File: src/rtl/axil_pkg.sv
// axil_pkg: shared FSM state and response encodings for the AXI4-Lite master
package axil_pkg;
   typedef enum logic [2:0] {IDLE, WR_REQ, WR_RESP, RD_REQ, RD_RESP, RSP} state_t;
   localparam logic [1:0] RESP_OKAY   = 2'b00;
   localparam logic [1:0] RESP_SLVERR = 2'b10;
endpackage

File: src/rtl/axil_master_ctrl.sv
// axil_master_ctrl: single-outstanding AXI4-Lite master driven by a command/response stream
// Optional feature macro AXIL_MASTER_ERRCNT_EN adds a saturating err_count output.
module axil_master_ctrl
   import axil_pkg::*;
#(
   parameter int DATA_WIDTH = 32,
   parameter int ADDR_WIDTH = 8
) (
   input  logic                      m1_axi_aclk,
   input  logic                      m1_axi_aresetn,
   input  logic                      cmd_valid,
   output logic                      cmd_ready,
   input  logic                      cmd_write,
   input  logic [ADDR_WIDTH-1:0]     cmd_addr,
   input  logic [DATA_WIDTH-1:0]     cmd_wdata,
   input  logic [DATA_WIDTH/8-1:0]   cmd_wstrb,
   output logic                      rsp_valid,
   input  logic                      rsp_ready,
   output logic [DATA_WIDTH-1:0]     rsp_rdata,
   output logic                      rsp_err,
`ifdef AXIL_MASTER_ERRCNT_EN
   output logic [15:0]               err_count,
`endif
   output logic [ADDR_WIDTH-1:0]     m1_axi_awaddr,
   output logic                      m1_axi_awvalid,
   input  logic                      m1_axi_awready,
   output logic [DATA_WIDTH-1:0]     m1_axi_wdata,
   output logic [DATA_WIDTH/8-1:0]   m1_axi_wstrb,
   output logic                      m1_axi_wvalid,
   input  logic                      m1_axi_wready,
   input  logic [1:0]                m1_axi_bresp,
   input  logic                      m1_axi_bvalid,
   output logic                      m1_axi_bready,
   output logic [ADDR_WIDTH-1:0]     m1_axi_araddr,
   output logic                      m1_axi_arvalid,
   input  logic                      m1_axi_arready,
   input  logic [DATA_WIDTH-1:0]     m1_axi_rdata,
   input  logic [1:0]                m1_axi_rresp,
   input  logic                      m1_axi_rvalid,
   output logic                      m1_axi_rready
);
   state_t                    state, state_d;
   logic                      aw_done, aw_done_d, w_done, w_done_d;
   logic [ADDR_WIDTH-1:0]     awaddr_d, araddr_d;
   logic [DATA_WIDTH-1:0]     wdata_d, rdata_d;
   logic [DATA_WIDTH/8-1:0]   wstrb_d;
   logic                      err_d;

   // cmd_ready is gated by reset so the stream side never sees acceptance while held in reset
   assign cmd_ready = (state == IDLE) && m1_axi_aresetn;

   // next-state and next register values; every AXI output is a flop loaded from these
   always_comb begin
      state_d   = state;
      aw_done_d = aw_done;
      w_done_d  = w_done;
      awaddr_d  = m1_axi_awaddr;
      araddr_d  = m1_axi_araddr;
      wdata_d   = m1_axi_wdata;
      wstrb_d   = m1_axi_wstrb;
      rdata_d   = rsp_rdata;
      err_d     = rsp_err;
      case (state)
         IDLE: if (cmd_valid) begin
            state_d   = cmd_write ? WR_REQ : RD_REQ;
            aw_done_d = 1'b0;
            w_done_d  = 1'b0;
            awaddr_d  = cmd_write ? cmd_addr : m1_axi_awaddr;
            wdata_d   = cmd_write ? cmd_wdata : m1_axi_wdata;
            wstrb_d   = cmd_write ? cmd_wstrb : m1_axi_wstrb;
            araddr_d  = cmd_write ? m1_axi_araddr : cmd_addr;
         end
         WR_REQ: begin
            aw_done_d = aw_done | (m1_axi_awvalid & m1_axi_awready);
            w_done_d  = w_done | (m1_axi_wvalid & m1_axi_wready);
            state_d   = (aw_done_d && w_done_d) ? WR_RESP : WR_REQ;
         end
         WR_RESP: if (m1_axi_bvalid) begin
            err_d   = m1_axi_bresp != RESP_OKAY;
            rdata_d = '0;
            state_d = RSP;
         end
         RD_REQ: state_d = m1_axi_arready ? RD_RESP : RD_REQ;
         RD_RESP: if (m1_axi_rvalid) begin
            err_d   = m1_axi_rresp != RESP_OKAY;
            rdata_d = m1_axi_rdata;
            state_d = RSP;
         end
         RSP: state_d = rsp_ready ? IDLE : RSP;
         default: state_d = IDLE;
      endcase
   end

   // state, handshake flags, channel valids/readies and captured payloads
   always_ff @(posedge m1_axi_aclk or negedge m1_axi_aresetn) begin
      if (!m1_axi_aresetn) begin
         state          <= IDLE;
         aw_done        <= 1'b0;
         w_done         <= 1'b0;
         m1_axi_awvalid <= 1'b0;
         m1_axi_wvalid  <= 1'b0;
         m1_axi_bready  <= 1'b0;
         m1_axi_arvalid <= 1'b0;
         m1_axi_rready  <= 1'b0;
         rsp_valid      <= 1'b0;
         m1_axi_awaddr  <= '0;
         m1_axi_araddr  <= '0;
         m1_axi_wdata   <= '0;
         m1_axi_wstrb   <= '0;
         rsp_rdata      <= '0;
         rsp_err        <= 1'b0;
      end else begin
         state          <= state_d;
         aw_done        <= aw_done_d;
         w_done         <= w_done_d;
         m1_axi_awvalid <= (state_d == WR_REQ) && !aw_done_d;
         m1_axi_wvalid  <= (state_d == WR_REQ) && !w_done_d;
         m1_axi_bready  <= state_d == WR_RESP;
         m1_axi_arvalid <= state_d == RD_REQ;
         m1_axi_rready  <= state_d == RD_RESP;
         rsp_valid      <= state_d == RSP;
         m1_axi_awaddr  <= awaddr_d;
         m1_axi_araddr  <= araddr_d;
         m1_axi_wdata   <= wdata_d;
         m1_axi_wstrb   <= wstrb_d;
         rsp_rdata      <= rdata_d;
         rsp_err        <= err_d;
      end
   end

`ifdef AXIL_MASTER_ERRCNT_EN
   // count error responses at the moment they are captured, saturating at all-ones
   always_ff @(posedge m1_axi_aclk or negedge m1_axi_aresetn) begin
      if (!m1_axi_aresetn) err_count <= '0;
      else if (state != RSP && state_d == RSP && err_d && err_count != 16'hFFFF) err_count <= err_count + 16'd1;
   end
`endif
endmodule

File: config.mk
export PLATFORM = asap7
export DESIGN_NAME = axil_master_ctrl
export DESIGN_NICKNAME = d
export VERILOG_FILES = /design/src/rtl/axil_pkg.sv /design/src/rtl/axil_master_ctrl.sv
export SDC_FILE = /design/constraint.sdc
export NUM_CORES = 1
export LEC_CHECK = 0
export BUFFER_PORTS_ARGS = -buffer_cell BUFx2_ASAP7_75t_R
export CORE_MARGIN = 1.5
export CORE_UTILIZATION = 37
export CORNER = TC
export CTS_CLUSTER_DIAMETER = 15
export CTS_CLUSTER_SIZE = 24
export DETAILED_ROUTE_END_ITERATION = 16
export GPL_ROUTABILITY_DRIVEN = 0
export HOLD_SLACK_MARGIN = 2.0
export PLACE_DENSITY = 0.6
export REMOVE_ABC_BUFFERS = 1
export SLEW_MARGIN = 5
export SYNTH_ARGS = -nofsm -noshare
export SYNTH_HDL_FRONTEND = slang
export SYNTH_SLANG_ARGS = --single-unit
File: constraint.sdc
# times in ps, capacitances in fF
create_clock -name m1_axi_aclk -period 501 [get_ports m1_axi_aclk]
set_clock_uncertainty 20 [all_clocks]
set_input_delay 25.05 -clock m1_axi_aclk [delete_from_list [all_inputs] [get_ports m1_axi_aclk]]
set_output_delay 25.05 -clock m1_axi_aclk [all_outputs]
set_load 5 [all_outputs]
# Word level (Yosys, flattened, before mapping)
# Index checks and enable logic that the tools add are counted.
# Widths: inputs -> output; s select.
# totals
register_bits,96
latchBits,0
mem_bits_rw,0
mem_bits_ro,0
in_bits,90
out_inout_bits,92
memories,0
# classes
n_addsub,0
multipliers,0
div_mod_pow,0
n_lt_le_gt_ge,0
eq_ne,12
shift,0
n_mux,18
n_bitwise,5
reduce_logical,13
# ops
op,n
$mux 32,2
$pmux 32 s2,1
$pmux 3 s6,1
$mux 3,5
$eq 3x2->1 const B,4
$eq 3x3->1 const B,4
$reduce_and 3->1,3
$eq 3x1->1 const B,2
$pmux 1 s2,3
$reduce_bool 2->1,3
$logic_and 1x1->1,4
$mux 1,4
$mux 2,2
$ne 2x2->1 const B,2
$logic_not 3->1,1
$and 1x1->1,2
$logic_not 1->1,2
$or 1x1->1,2
$not 1->1,1

# Longest topological paths before layout
# Gate-level depths: netlist of the first run.
# depth
word_depth,7
mapped_depth,7
mapped_depth_nobuf,6

# Least setup slack after synthesis of the first run
# Ideal clock, no wire load.
# synth_timing
kind,flip-flop to flip-flop
start,register state[1]
end,register m1_axi_awvalid
setup_ps,21.8
arrival_ps,219.8
t_required_ps,459.2
setup_slack_ps,239.4
path_stages_with_launch,8
path_cell_list,DFFASRHQNx1 BUFx6f INVx5 AND3x1 OA21x2 OR4x2 BUFx6f AND4x2
# synth_between
elab_chain_cells,4
word_cells_on_any_way,14
classes_between,eq/ne: 6; mux: 5; reduce/logical: 3
# synth_lines
item,line,source
start: declaration,axil_master_ctrl.sv:42,"state_t state, state_d;"
start signal: assignment,axil_master_ctrl.sv:113,state <= state_d;
"$eq 3x3->1, or another cell as far along",axil_master_ctrl.sv:63,case (state)
$pmux 3 s6 *,axil_master_ctrl.sv:63,
net state_d[0],axil_master_ctrl.sv:42,
$eq 3x1->1 *,axil_master_ctrl.sv:116,m1_axi_awvalid <= (state_d == WR_REQ) && !aw_done_d;
$logic_and 1x1->1 *,axil_master_ctrl.sv:116,
end signal: assignment,axil_master_ctrl.sv:116,
end: declaration,axil_master_ctrl.sv:25,"output logic m1_axi_awvalid,"
# The timed path passes the listed nets; every way through them passes the cells marked *.
# A chain may end at the register's enable or synchronous reset.

# Worst setup path in the final report of the first run
# layout_timing
start,register state[0]
end,register m1_axi_araddr[2]
# layout_between
elab_chain_cells,2
# layout_lines
item,line,source
$logic_not 3->1,axil_master_ctrl.sv:63,
$reduce_and 3->1 (no line),n/a,
end signal: assignment,axil_master_ctrl.sv:123,m1_axi_araddr <= araddr_d;
end: declaration,axil_master_ctrl.sv:34,"output logic [ADDR_WIDTH-1:0] m1_axi_araddr,"
# Every way passes these cells.

==> results of run 1 <==
## Yosys cell counts, types with 2 or more instances
cell type	count	share of area, %
INVx1	102	7.1
DFFASRHQNx1	96	58
AND3x1	80	11
AO21x1	80	11
BUFx2	15	1.7
NOR2x1	11	1.5
BUFx3	8	1.1
AO21x2	7	1.1
AND4x2	6	1.1
OA21x2	6	0.98
BUFx6f	5	1.2
OR3x1	5	0.70
NAND2x1	3	0.42
AND2x4	2	0.47
OR4x2	2	0.37
## final timing paths
| path | cells after the start | end | slack [ps] | startpoint |
|---|---|---|---|---|
| setup reg to reg | 6 | m1_axi_araddr[2] | 115 | state[0] |
| min in group asynchronous | 4 | m1_axi_arvalid | 9 | m1_axi_aresetn |
| max in group asynchronous | 4 | m1_axi_araddr[7] | 381 | m1_axi_aresetn |
| hold / removal | 5 | m1_axi_wdata[1] | 5 | cmd_wdata[1] |
| setup / recovery | 6 | m1_axi_araddr[2] | 115 | state[0] |
| hold reg to reg | 2 | rsp_rdata[14] | 49 | rsp_rdata[14] |
## cell families after synthesis
logic type / share of synthesized area (%)
buf+inv: 11.5
flops: 58.1
compound gates: 14.1
simple gates: 16.2
other cells: 0.0698
## through the flow
step           instance area (um2)  setup WS [ps]
2_1_floorplan                 64.2            103
5_1_grt                        100            105
6_report                       100            115
3_5_place_dp                  80.6            149
3_3_place_gp                  80.6            156
4_1_cts                       94.4            131
## metal layers
metal | routed length (um) | global-route usage [%] | up-vias | share of wire (%)
M7 | 0 | 0 | - | 0
M6 | 0 | 0 | 0 | 0
M5 | 146 | 5.10 | 2 | 7.9
M4 | 150 | 1.99 | 147 | 8.2
M3 | 949 | 17.7 | 435 | 52
M2 | 591 | 16.0 | 3143 | 32
M1 | - | - | 2308 | -
## layout make-up
cell class / instances / area [um2]
sequential: 96 / 36.4
clock inverter: 1 / 0.0729
clock buffer: 15 / 1.90
multi-input combinational: 208 / 19.0
tie: 96 / 4.20
inverter: 103 / 4.56
tap: 94 / 2.74
fill: 923 / 64.0
timing repair buffer: 432 / 31.6
## worst max-delay path: stages, from the launching register on
cell	delay, ps
DFFASRHQNx1	98
AND4x2	75
BUFx3	59
AND2x4	49
NOR2x1	17
AO21x1	24
BUFx2	19
## power breakdown
group | internal (W) | switching (W)
logic | 0.000233 | 0.000347
registers | 0.000319 | 0.0000406
clock network | 0.0000701 | 0.0000723
## sequential cells by signal, indices dropped and copies added (netlist names)
name            cells
m1_axi_wdata       32
rsp_rdata          32
m1_axi_araddr       8
m1_axi_awaddr       8
m1_axi_wstrb        4
state               3
aw_done             1
m1_axi_arvalid      1
m1_axi_awvalid      1
m1_axi_bready       1
m1_axi_rready       1
m1_axi_wvalid       1
rsp_err             1
rsp_valid           1
w_done              1
==> results.cfg, run 1 <==
[logic_synthesis]
synthCells = 437
ys_async_sr_fraction_pct = 100
avgSynthCellArea_um2 = 0.143
synth_cell_types = 24
ys_ff_latch = 96
syn_area_um2 = 62.7
synthFlopType = DFFASRHQNx1
yosys_warnings = 1
yosysSeqAreaShare_pct = 58.1

[floorplan]
initial_utilization_pct = 38.1
dieArea_um2 = 256
die_h_um = 16.0
die_x_um = 16.0
core_area_um2 = 164
io-pin-count = 182
num_rows = 47

[finish]
final_cell_mix = BUFx2, INVx1, DFFASRHQNx1, TIEHIx1
num_antenna_cells = 0
post-route-util_pct = 61.1
layout_commonest_cell = BUFx2
final_cells = 1045
syn2layout_area_growth_pct = 60.3
final_nets = 1036
drive_gt1_share_pct = 49.7

[power_and_ir_drop]
ir_worst_vdd_uv = 2810
power_w = 0.00108
p_per_area_mw_per_mm2 = 10800
p_leak_nw = 76.3

[routing]
drc = 0
postRouteAntennaNets = 0
dr.pass1.iters = 4
drt_iter0_markers = 114
via_count = 6035
post_drt_via_cell_ratio = 5.78
wl_per_cell_um = 1.76
wl_mm = 1.84

[clocking]
clk_latency_ps = 65
cts_tree = built
cts-resized-gates = 0
htreeDepth = 3
clock_sinks = 96
cts_setup_buffers = 0
path_clk_slew_ps = 27
cts_buffer_depth = 2
cts-root-buf = BUFx4
numCtsBuffers = 9
cts_hold_buf = 163

[global_route]
grt_pass1_wl_mm = 2.77
grt_overflow = 0
grt_max_degree = 49
grtUsageTotal_pct = 8.36
grt_pass1_vias = 5465

[timing]
slew_headroom_pct = 26.5
min_period_ps = 386
fin_setup_tns_ps = 0
setup_violations = 0
worst_pin_slew_ps = 235
rsz0062_at_grt = false
final_hold_viol_count = 0
drv_slew = 0
hold_slack_ps = 5.13
max_freq_mhz = 2590
timing.final.crit_share_pct = 77.0

[worst_hold_path]
hp-class = primary input to register

[worst_setup_path]
cp.arrival_ps = 426
crit_required_ps = 542
critPathMaxFanout = 37
critPathKind = register to register
start_kind = register
worst_setup_path_end_kind = register

[place]
portBuffers = 181
dp.cells = 783
dp_hpwl_mm = 1.22

[outcome]
status = completed

[run]
drv_cap = 0
Power figures use the tool's default switching activity.
==> run 2, diff against run 1 <==
--- a/config.mk
+++ b/config.mk
@@ -14,7 +14,7 @@
 export DETAILED_ROUTE_END_ITERATION = 16
 export GPL_ROUTABILITY_DRIVEN = 0
 export HOLD_SLACK_MARGIN = 2.0
-export PLACE_DENSITY = 0.6
+export PLACE_DENSITY = 0.63
 export REMOVE_ABC_BUFFERS = 1
 export SLEW_MARGIN = 5
 export SYNTH_ARGS = -nofsm -noshare
==> constraint.sdc (replaced) <==
# times in ps, capacitances in fF
create_clock -name m1_axi_aclk -period 320 [get_ports m1_axi_aclk]
set_clock_uncertainty 20 [all_clocks]
set_input_delay 16 -clock m1_axi_aclk [delete_from_list [all_inputs] [get_ports m1_axi_aclk]]
set_output_delay 16 -clock m1_axi_aclk [all_outputs]
set_load 5 [all_outputs]
==> run 2 against run 1 <==
Critical path depth increased by 2. Worst setup slack worse by 96 ps. First-iteration DRC count rose by 8.8%. Register-to-register slack got worse by 96 ps. Clock-buffer cell count decreased by 5. Core utilization is 1.1 points higher. Non-clock buffer count increased by 27. Critical path type unchanged.
==> results.cfg, run 2 (same netlist as run 1, synthesis figures left out) <==
[clocking]
cts_tree = built
cts-resized-gates = 0
clock_sinks = 96
clk_latency_ps = 66
numCtsBuffers = 9
htreeDepth = 3
cts-root-buf = BUFx4
cts_buffer_depth = 2
path_clk_slew_ps = 29

[timing]
hold_slack_ps = 5.63
slew_headroom_pct = 53.3
worst_pin_slew_ps = 149
setup_violations = 0
fin_setup_tns_ps = 0
rsz0062_at_grt = false
timing.final.crit_share_pct = 94.0
min_period_ps = 301
drv_slew = 0
final_hold_viol_count = 0
max_freq_mhz = 3320

[routing]
drt_iter0_markers = 124
dr.pass1.iters = 3
drc = 0
wl_mm = 1.87
via_count = 6176
wl_per_cell_um = 1.74
postRouteAntennaNets = 0
post_drt_via_cell_ratio = 5.76

[global_route]
grtUsageTotal_pct = 8.29
grt_use_m3_pct = 17.5
grt_overflow = 0
grt_max_degree = 97
use_m4_pct = 1.97
grt_pass1_vias = 5469
top_usage_layer = M3
grt_pass1_wl_mm = 2.77
grt_use_m2_pct = 16.2

[power_and_ir_drop]
internal_power_w = 0.000933
seqPwrFrac_pct = 33.1
p_sw_w = 0.000737
ir_worst_vdd_uv = 4360
p_comb_share_pct = 55.6
switching_share_pct = 44.1
p_per_area_mw_per_mm2 = 16300
pwr-share-clk_pct = 11.3
p_leak_nw = 79.0

[worst_setup_path]
cp.arrival_ps = 329
cpPeakStageDelay_ps = 65
cp_cell_sequence = BUFx6f, INVx5, AND3x1, OA21x2, BUFx6f, AND3x1, BUFx2, AO21x1
critical-path-slowest-cell = DFFASRHQNx1
path_buf_inv = 4
worst_setup_path_end_kind = register
critPathKind = register to register
crit_required_ps = 348
start_kind = register
critPathMaxFanout = 33
critPathTopFamily = buffers and inverters

[place]
portBuffers = 181
dp.cells = 789
dp_hpwl_mm = 1.21
post_dp_cell_area_um2 = 81.3

[outcome]
status = completed

[finish]
postLayoutCellArea_um2 = 102
reg_top3 = m1_axi_wdata (32), rsp_rdata (32)
final_cell_mix = BUFx2, INVx1, DFFASRHQNx1, TIEHIx1
final_cells = 1072
layout_commonest_cell = BUFx2
num_antenna_cells = 0
fill_cells = 866
syn2layout_area_growth_pct = 63.3
post-route-util_pct = 62.2
drive_gt1_share_pct = 51.1
final_nets = 1063

[floorplan]
num_rows = 47
die_x_um = 16.0
dieArea_um2 = 256
io-pin-count = 182
core_area_um2 = 164
initial_utilization_pct = 38.1
die_h_um = 16.0

[worst_hold_path]
hp-class = primary input to register

[run]
drv_cap = 0
-- run 2: changes by cell type in the layout (fill, tap and decap cells not counted), sizes merged --
cell	before	now
INV	104	109
BUF	447	469
-- run 2: cell type report --
cell class | instances | area [um2] | area share (%)
Multi-Input combinational cell | 208 | 19.0 | 18.6
Inverter | 103 | 4.56 | 4.46
Clock inverter | 6 | 0.539 | 0.527
Tie cell | 96 | 4.20 | 4.10
Timing Repair Buffer | 459 | 33.9 | 33.1
Clock buffer | 10 | 0.991 | 0.969
Tap cell | 94 | 2.74 | 2.68
Sequential cell | 96 | 36.4 | 35.6
-- run 2: per-stage QoR --
stage,total power [W],setup slack (ps)
3_3_place_gp,0.00141,24.7
4_1_cts,0.00164,9.67
6_report,0.00167,19.1
5_1_grt,0.00173,11.6
2_1_floorplan,0.00115,-78.5
3_5_place_dp,0.00141,20.5
-- run 2: timing repair --
action	CTS	global route
hold buffers	163	103
endpoints found under the setup margin	0	27
endpoints found under the hold margin	191	144
setup buffers	0	1
-- run 2: power by group through the flow --
| stage | Clock [W] | Combinational [W] | Sequential (W) |
|---|---|---|---|
| floorplan | 0 | 0.000590 | 0.000565 |
| global placement | 0 | 0.000838 | 0.000567 |
| detailed placement | 0 | 0.000845 | 0.000568 |
| CTS | 0.000194 | 0.000886 | 0.000557 |
| global route | 0.000203 | 0.000966 | 0.000559 |
| finish | 0.000189 | 0.000928 | 0.000553 |
-- run 2: path summary, 6_finish.rpt --
check                                  from               end  slack (ps)  cells past startpoint
min in group asynchronous    m1_axi_aresetn     rsp_rdata[26]          11                      6
setup reg to reg                   state[1]     rsp_rdata[28]          19                      8
max in group asynchronous    m1_axi_aresetn   m1_axi_wdata[8]         154                      7
setup / recovery                   state[1]     rsp_rdata[28]          19                      8
hold / removal                    cmd_write    m1_axi_arvalid           6                      5
hold reg to reg            m1_axi_awaddr[2]  m1_axi_awaddr[2]          48                      2
-- run 2: metal layers --
metal / vias to the layer above / routed length (um)
M1: 2362 / -
M4: 146 / 140
M6: 0 / 0
M7: - / 0
M3: 413 / 968
M2: 3255 / 603
M5: 0 / 156
-- run 2: worst register-to-register path, delay by kind of cell (launching register included) --
| family | cells | stage delay [ps] |
|---|---|---|
| buffers and inverters | 4 | 86 |
| AND/OR/NAND/NOR | 2 | 69 |
| flip-flops | 1 | 65 |
| AO/OA/AOI/OAI | 2 | 42 |
==> run 3, diff against run 2 <==
--- a/config.mk
+++ b/config.mk
@@ -6,9 +6,11 @@
 export NUM_CORES = 1
 export LEC_CHECK = 0
 export BUFFER_PORTS_ARGS = -buffer_cell BUFx2_ASAP7_75t_R
+export CORE_ASPECT_RATIO = 1.5
 export CORE_MARGIN = 1.5
 export CORE_UTILIZATION = 37
 export CORNER = TC
+export CTS_BUF_LIST = BUFx8_ASAP7_75t_R
 export CTS_CLUSTER_DIAMETER = 15
 export CTS_CLUSTER_SIZE = 24
 export DETAILED_ROUTE_END_ITERATION = 16
@@ -16,6 +18,7 @@
 export HOLD_SLACK_MARGIN = 2.0
 export PLACE_DENSITY = 0.63
 export REMOVE_ABC_BUFFERS = 1
+export SETUP_SLACK_MARGIN = 2.0
 export SLEW_MARGIN = 5
 export SYNTH_ARGS = -nofsm -noshare
 export SYNTH_HDL_FRONTEND = slang
==> run 3 against run 2 <==
The run now ends with hold timing unresolved. Via count decreased by 7.1%. Final area shrank 5.2%. Die area increased by 0.62%. Register-to-register slack lost 9 ps. Clock-buffer cell count down 1. Critical path depth shrank 2. Cell count down 6.7%. Combinational power fell by 2.4%. Global-route usage rose by 0.078 points. Wire length down 4.0%. Non-clock buffer count fell by 92. Critical path type unchanged. Critical endpoint is now rsp_rdata[30].
==> results.cfg, run 3 (same netlist as run 1, synthesis figures left out) <==
[worst_setup_path]
r2r_start = state[1]
critical-path-slowest-cell = DFFASRHQNx1
crit_required_ps = 339
start_kind = register
critPathTopFamily = flip-flops
worst_setup_path_end_kind = register
cp.depth = 6
cp.arrival_ps = 329
critPathMaxFanout = 27
path_buf_inv = 2
cpMostUsedCell = AND3x1
reg2regPathDepth = 6
cpPeakStageDelay_ps = 94
critPathKind = register to register
crit_path_start = state[1]
cp_cell_sequence = INVx5, AND3x1, OA21x2, BUFx6f, AND3x1, AO21x1

[clocking]
cts_buffer_depth = 2
cts-root-buf = BUFx8
path_clk_slew_ps = 19
clock_sinks = 96
cts_tree = built
cts_setup_buffers = 0
htreeDepth = 3
cts-resized-gates = 0
clk_latency_ps = 55
numCtsBuffers = 9

[routing]
post_drt_via_cell_ratio = 5.74
postRouteAntennaNets = 0
wl_mm = 1.79
drc = 0
drt_iter0_markers = 123
via_count = 5735
dr.pass1.iters = 3
wl_per_cell_um = 1.79

[floorplan]
die_h_um = 18.9
io-pin-count = 182
core_area_um2 = 166
die_x_um = 13.6
initial_utilization_pct = 37.8
dieArea_um2 = 258
num_rows = 58

[global_route]
top_usage_layer = M3
grt_overflow = 0
grt_pass1_wl_mm = 2.78
grt_use_m3_pct = 18.7
grt_use_m2_pct = 15.7
grt_pass1_vias = 5605
use_m4_pct = 2.18
grtUsageTotal_pct = 8.37
grt_max_degree = 72

[finish]
final_cell_mix = BUFx2, INVx1, DFFASRHQNx1, TIEHIx1
drive_gt1_share_pct = 45.9
layout_commonest_cell = BUFx2
post-route-util_pct = 58.6
reg_top3 = m1_axi_wdata (32), rsp_rdata (32)
syn2layout_area_growth_pct = 54.9
final_cells = 1000
final_nets = 971
num_antenna_cells = 0
postLayoutCellArea_um2 = 97.1

[power_and_ir_drop]
p_per_area_mw_per_mm2 = 17500
p_leak_nw = 69.8
ir_worst_vdd_uv = 8230
power_w = 0.00170

[worst_hold_path]
hp-class = primary input to asynchronous set/reset pin

[timing]
slew_headroom_pct = 51.8
min_period_ps = 310
final_hold_viol_count = 1
drv_slew = 0
max_freq_mhz = 3230
worst_pin_slew_ps = 154
rsz0062_at_grt = false
setup_violations = 0
timing.final.crit_share_pct = 96.9
hold_slack_ps = -0.0620

[place]
dp_hpwl_mm = 1.28
portBuffers = 181
dp.cells = 813
post_dp_cell_area_um2 = 82.3

[outcome]
status = finished, violations left
violations = hold timing

[run]
drv_cap = 0
==> run 3: cell types whose count changed in the layout (fill, tap and decap cells not counted), sizes merged <==
cell	previous run	this run
BUF	469	376
INV	109	107
CKINVDC	0	1
==> run 3: worst reg2reg max path: stages, from the launching register on <==
cell	delay (ps)
DFFASRHQNx1	94
INVx5	21
AND3x1	32
OA21x2	37
BUFx6f	33
AND3x1	36
AO21x1	19
==> run 3: layout make-up <==
cell class / instances / area [um2]
fillers: 846 / 68.7
flip-flops and latches: 96 / 36.4
repair buffers: 367 / 27.3
multi-input cells: 208 / 19.0
inverters: 103 / 4.56
tie cells: 96 / 4.20
well taps: 116 / 3.38
clock buffers: 9 / 1.57
clock inverters: 5 / 0.612
==> run 3: path summary, 6_finish.rpt <==
path                                     to  slack (ps)
hold reg to reg            m1_axi_awaddr[7]          49
setup reg to reg              rsp_rdata[30]          10
max in group asynchronous  m1_axi_wdata[10]         226
hold / removal             m1_axi_araddr[1]       -0.06
min in group m1_axi_aclk      m1_axi_rready           2
setup / recovery              rsp_rdata[30]          10
==> run 3: stage by stage <==
step / setup TNS (ps) / worst slack [ps]
2_1_floorplan: -3235 / -78.5
3_3_place_gp: 0 / 22.7
3_5_place_dp: 0 / 18.5
4_1_cts: 0 / 16.2
5_1_grt: 0 / 2.97
6_report: 0 / 10.0
==> run 3: layer usage <==
| metal | share of wire [%] | wire [um] |
|---|---|---|
| M7 | 0 | 0 |
| M6 | 0 | 0 |
| M5 | 6.9 | 124 |
| M4 | 7.6 | 137 |
| M3 | 54 | 971 |
| M2 | 31 | 560 |
==> run 3: repair_timing <==
item                                    in CTS  in global routing
hold endpoints to repair                   116                  8
hold buffers                               168                  5
endpoints found under the setup margin       0                  0
==> run 3: where the power goes <==
part	switching (W)	internal, W
logic	0.000544	0.000362
registers	0.0000604	0.000501
clock network	0.000125	0.000103
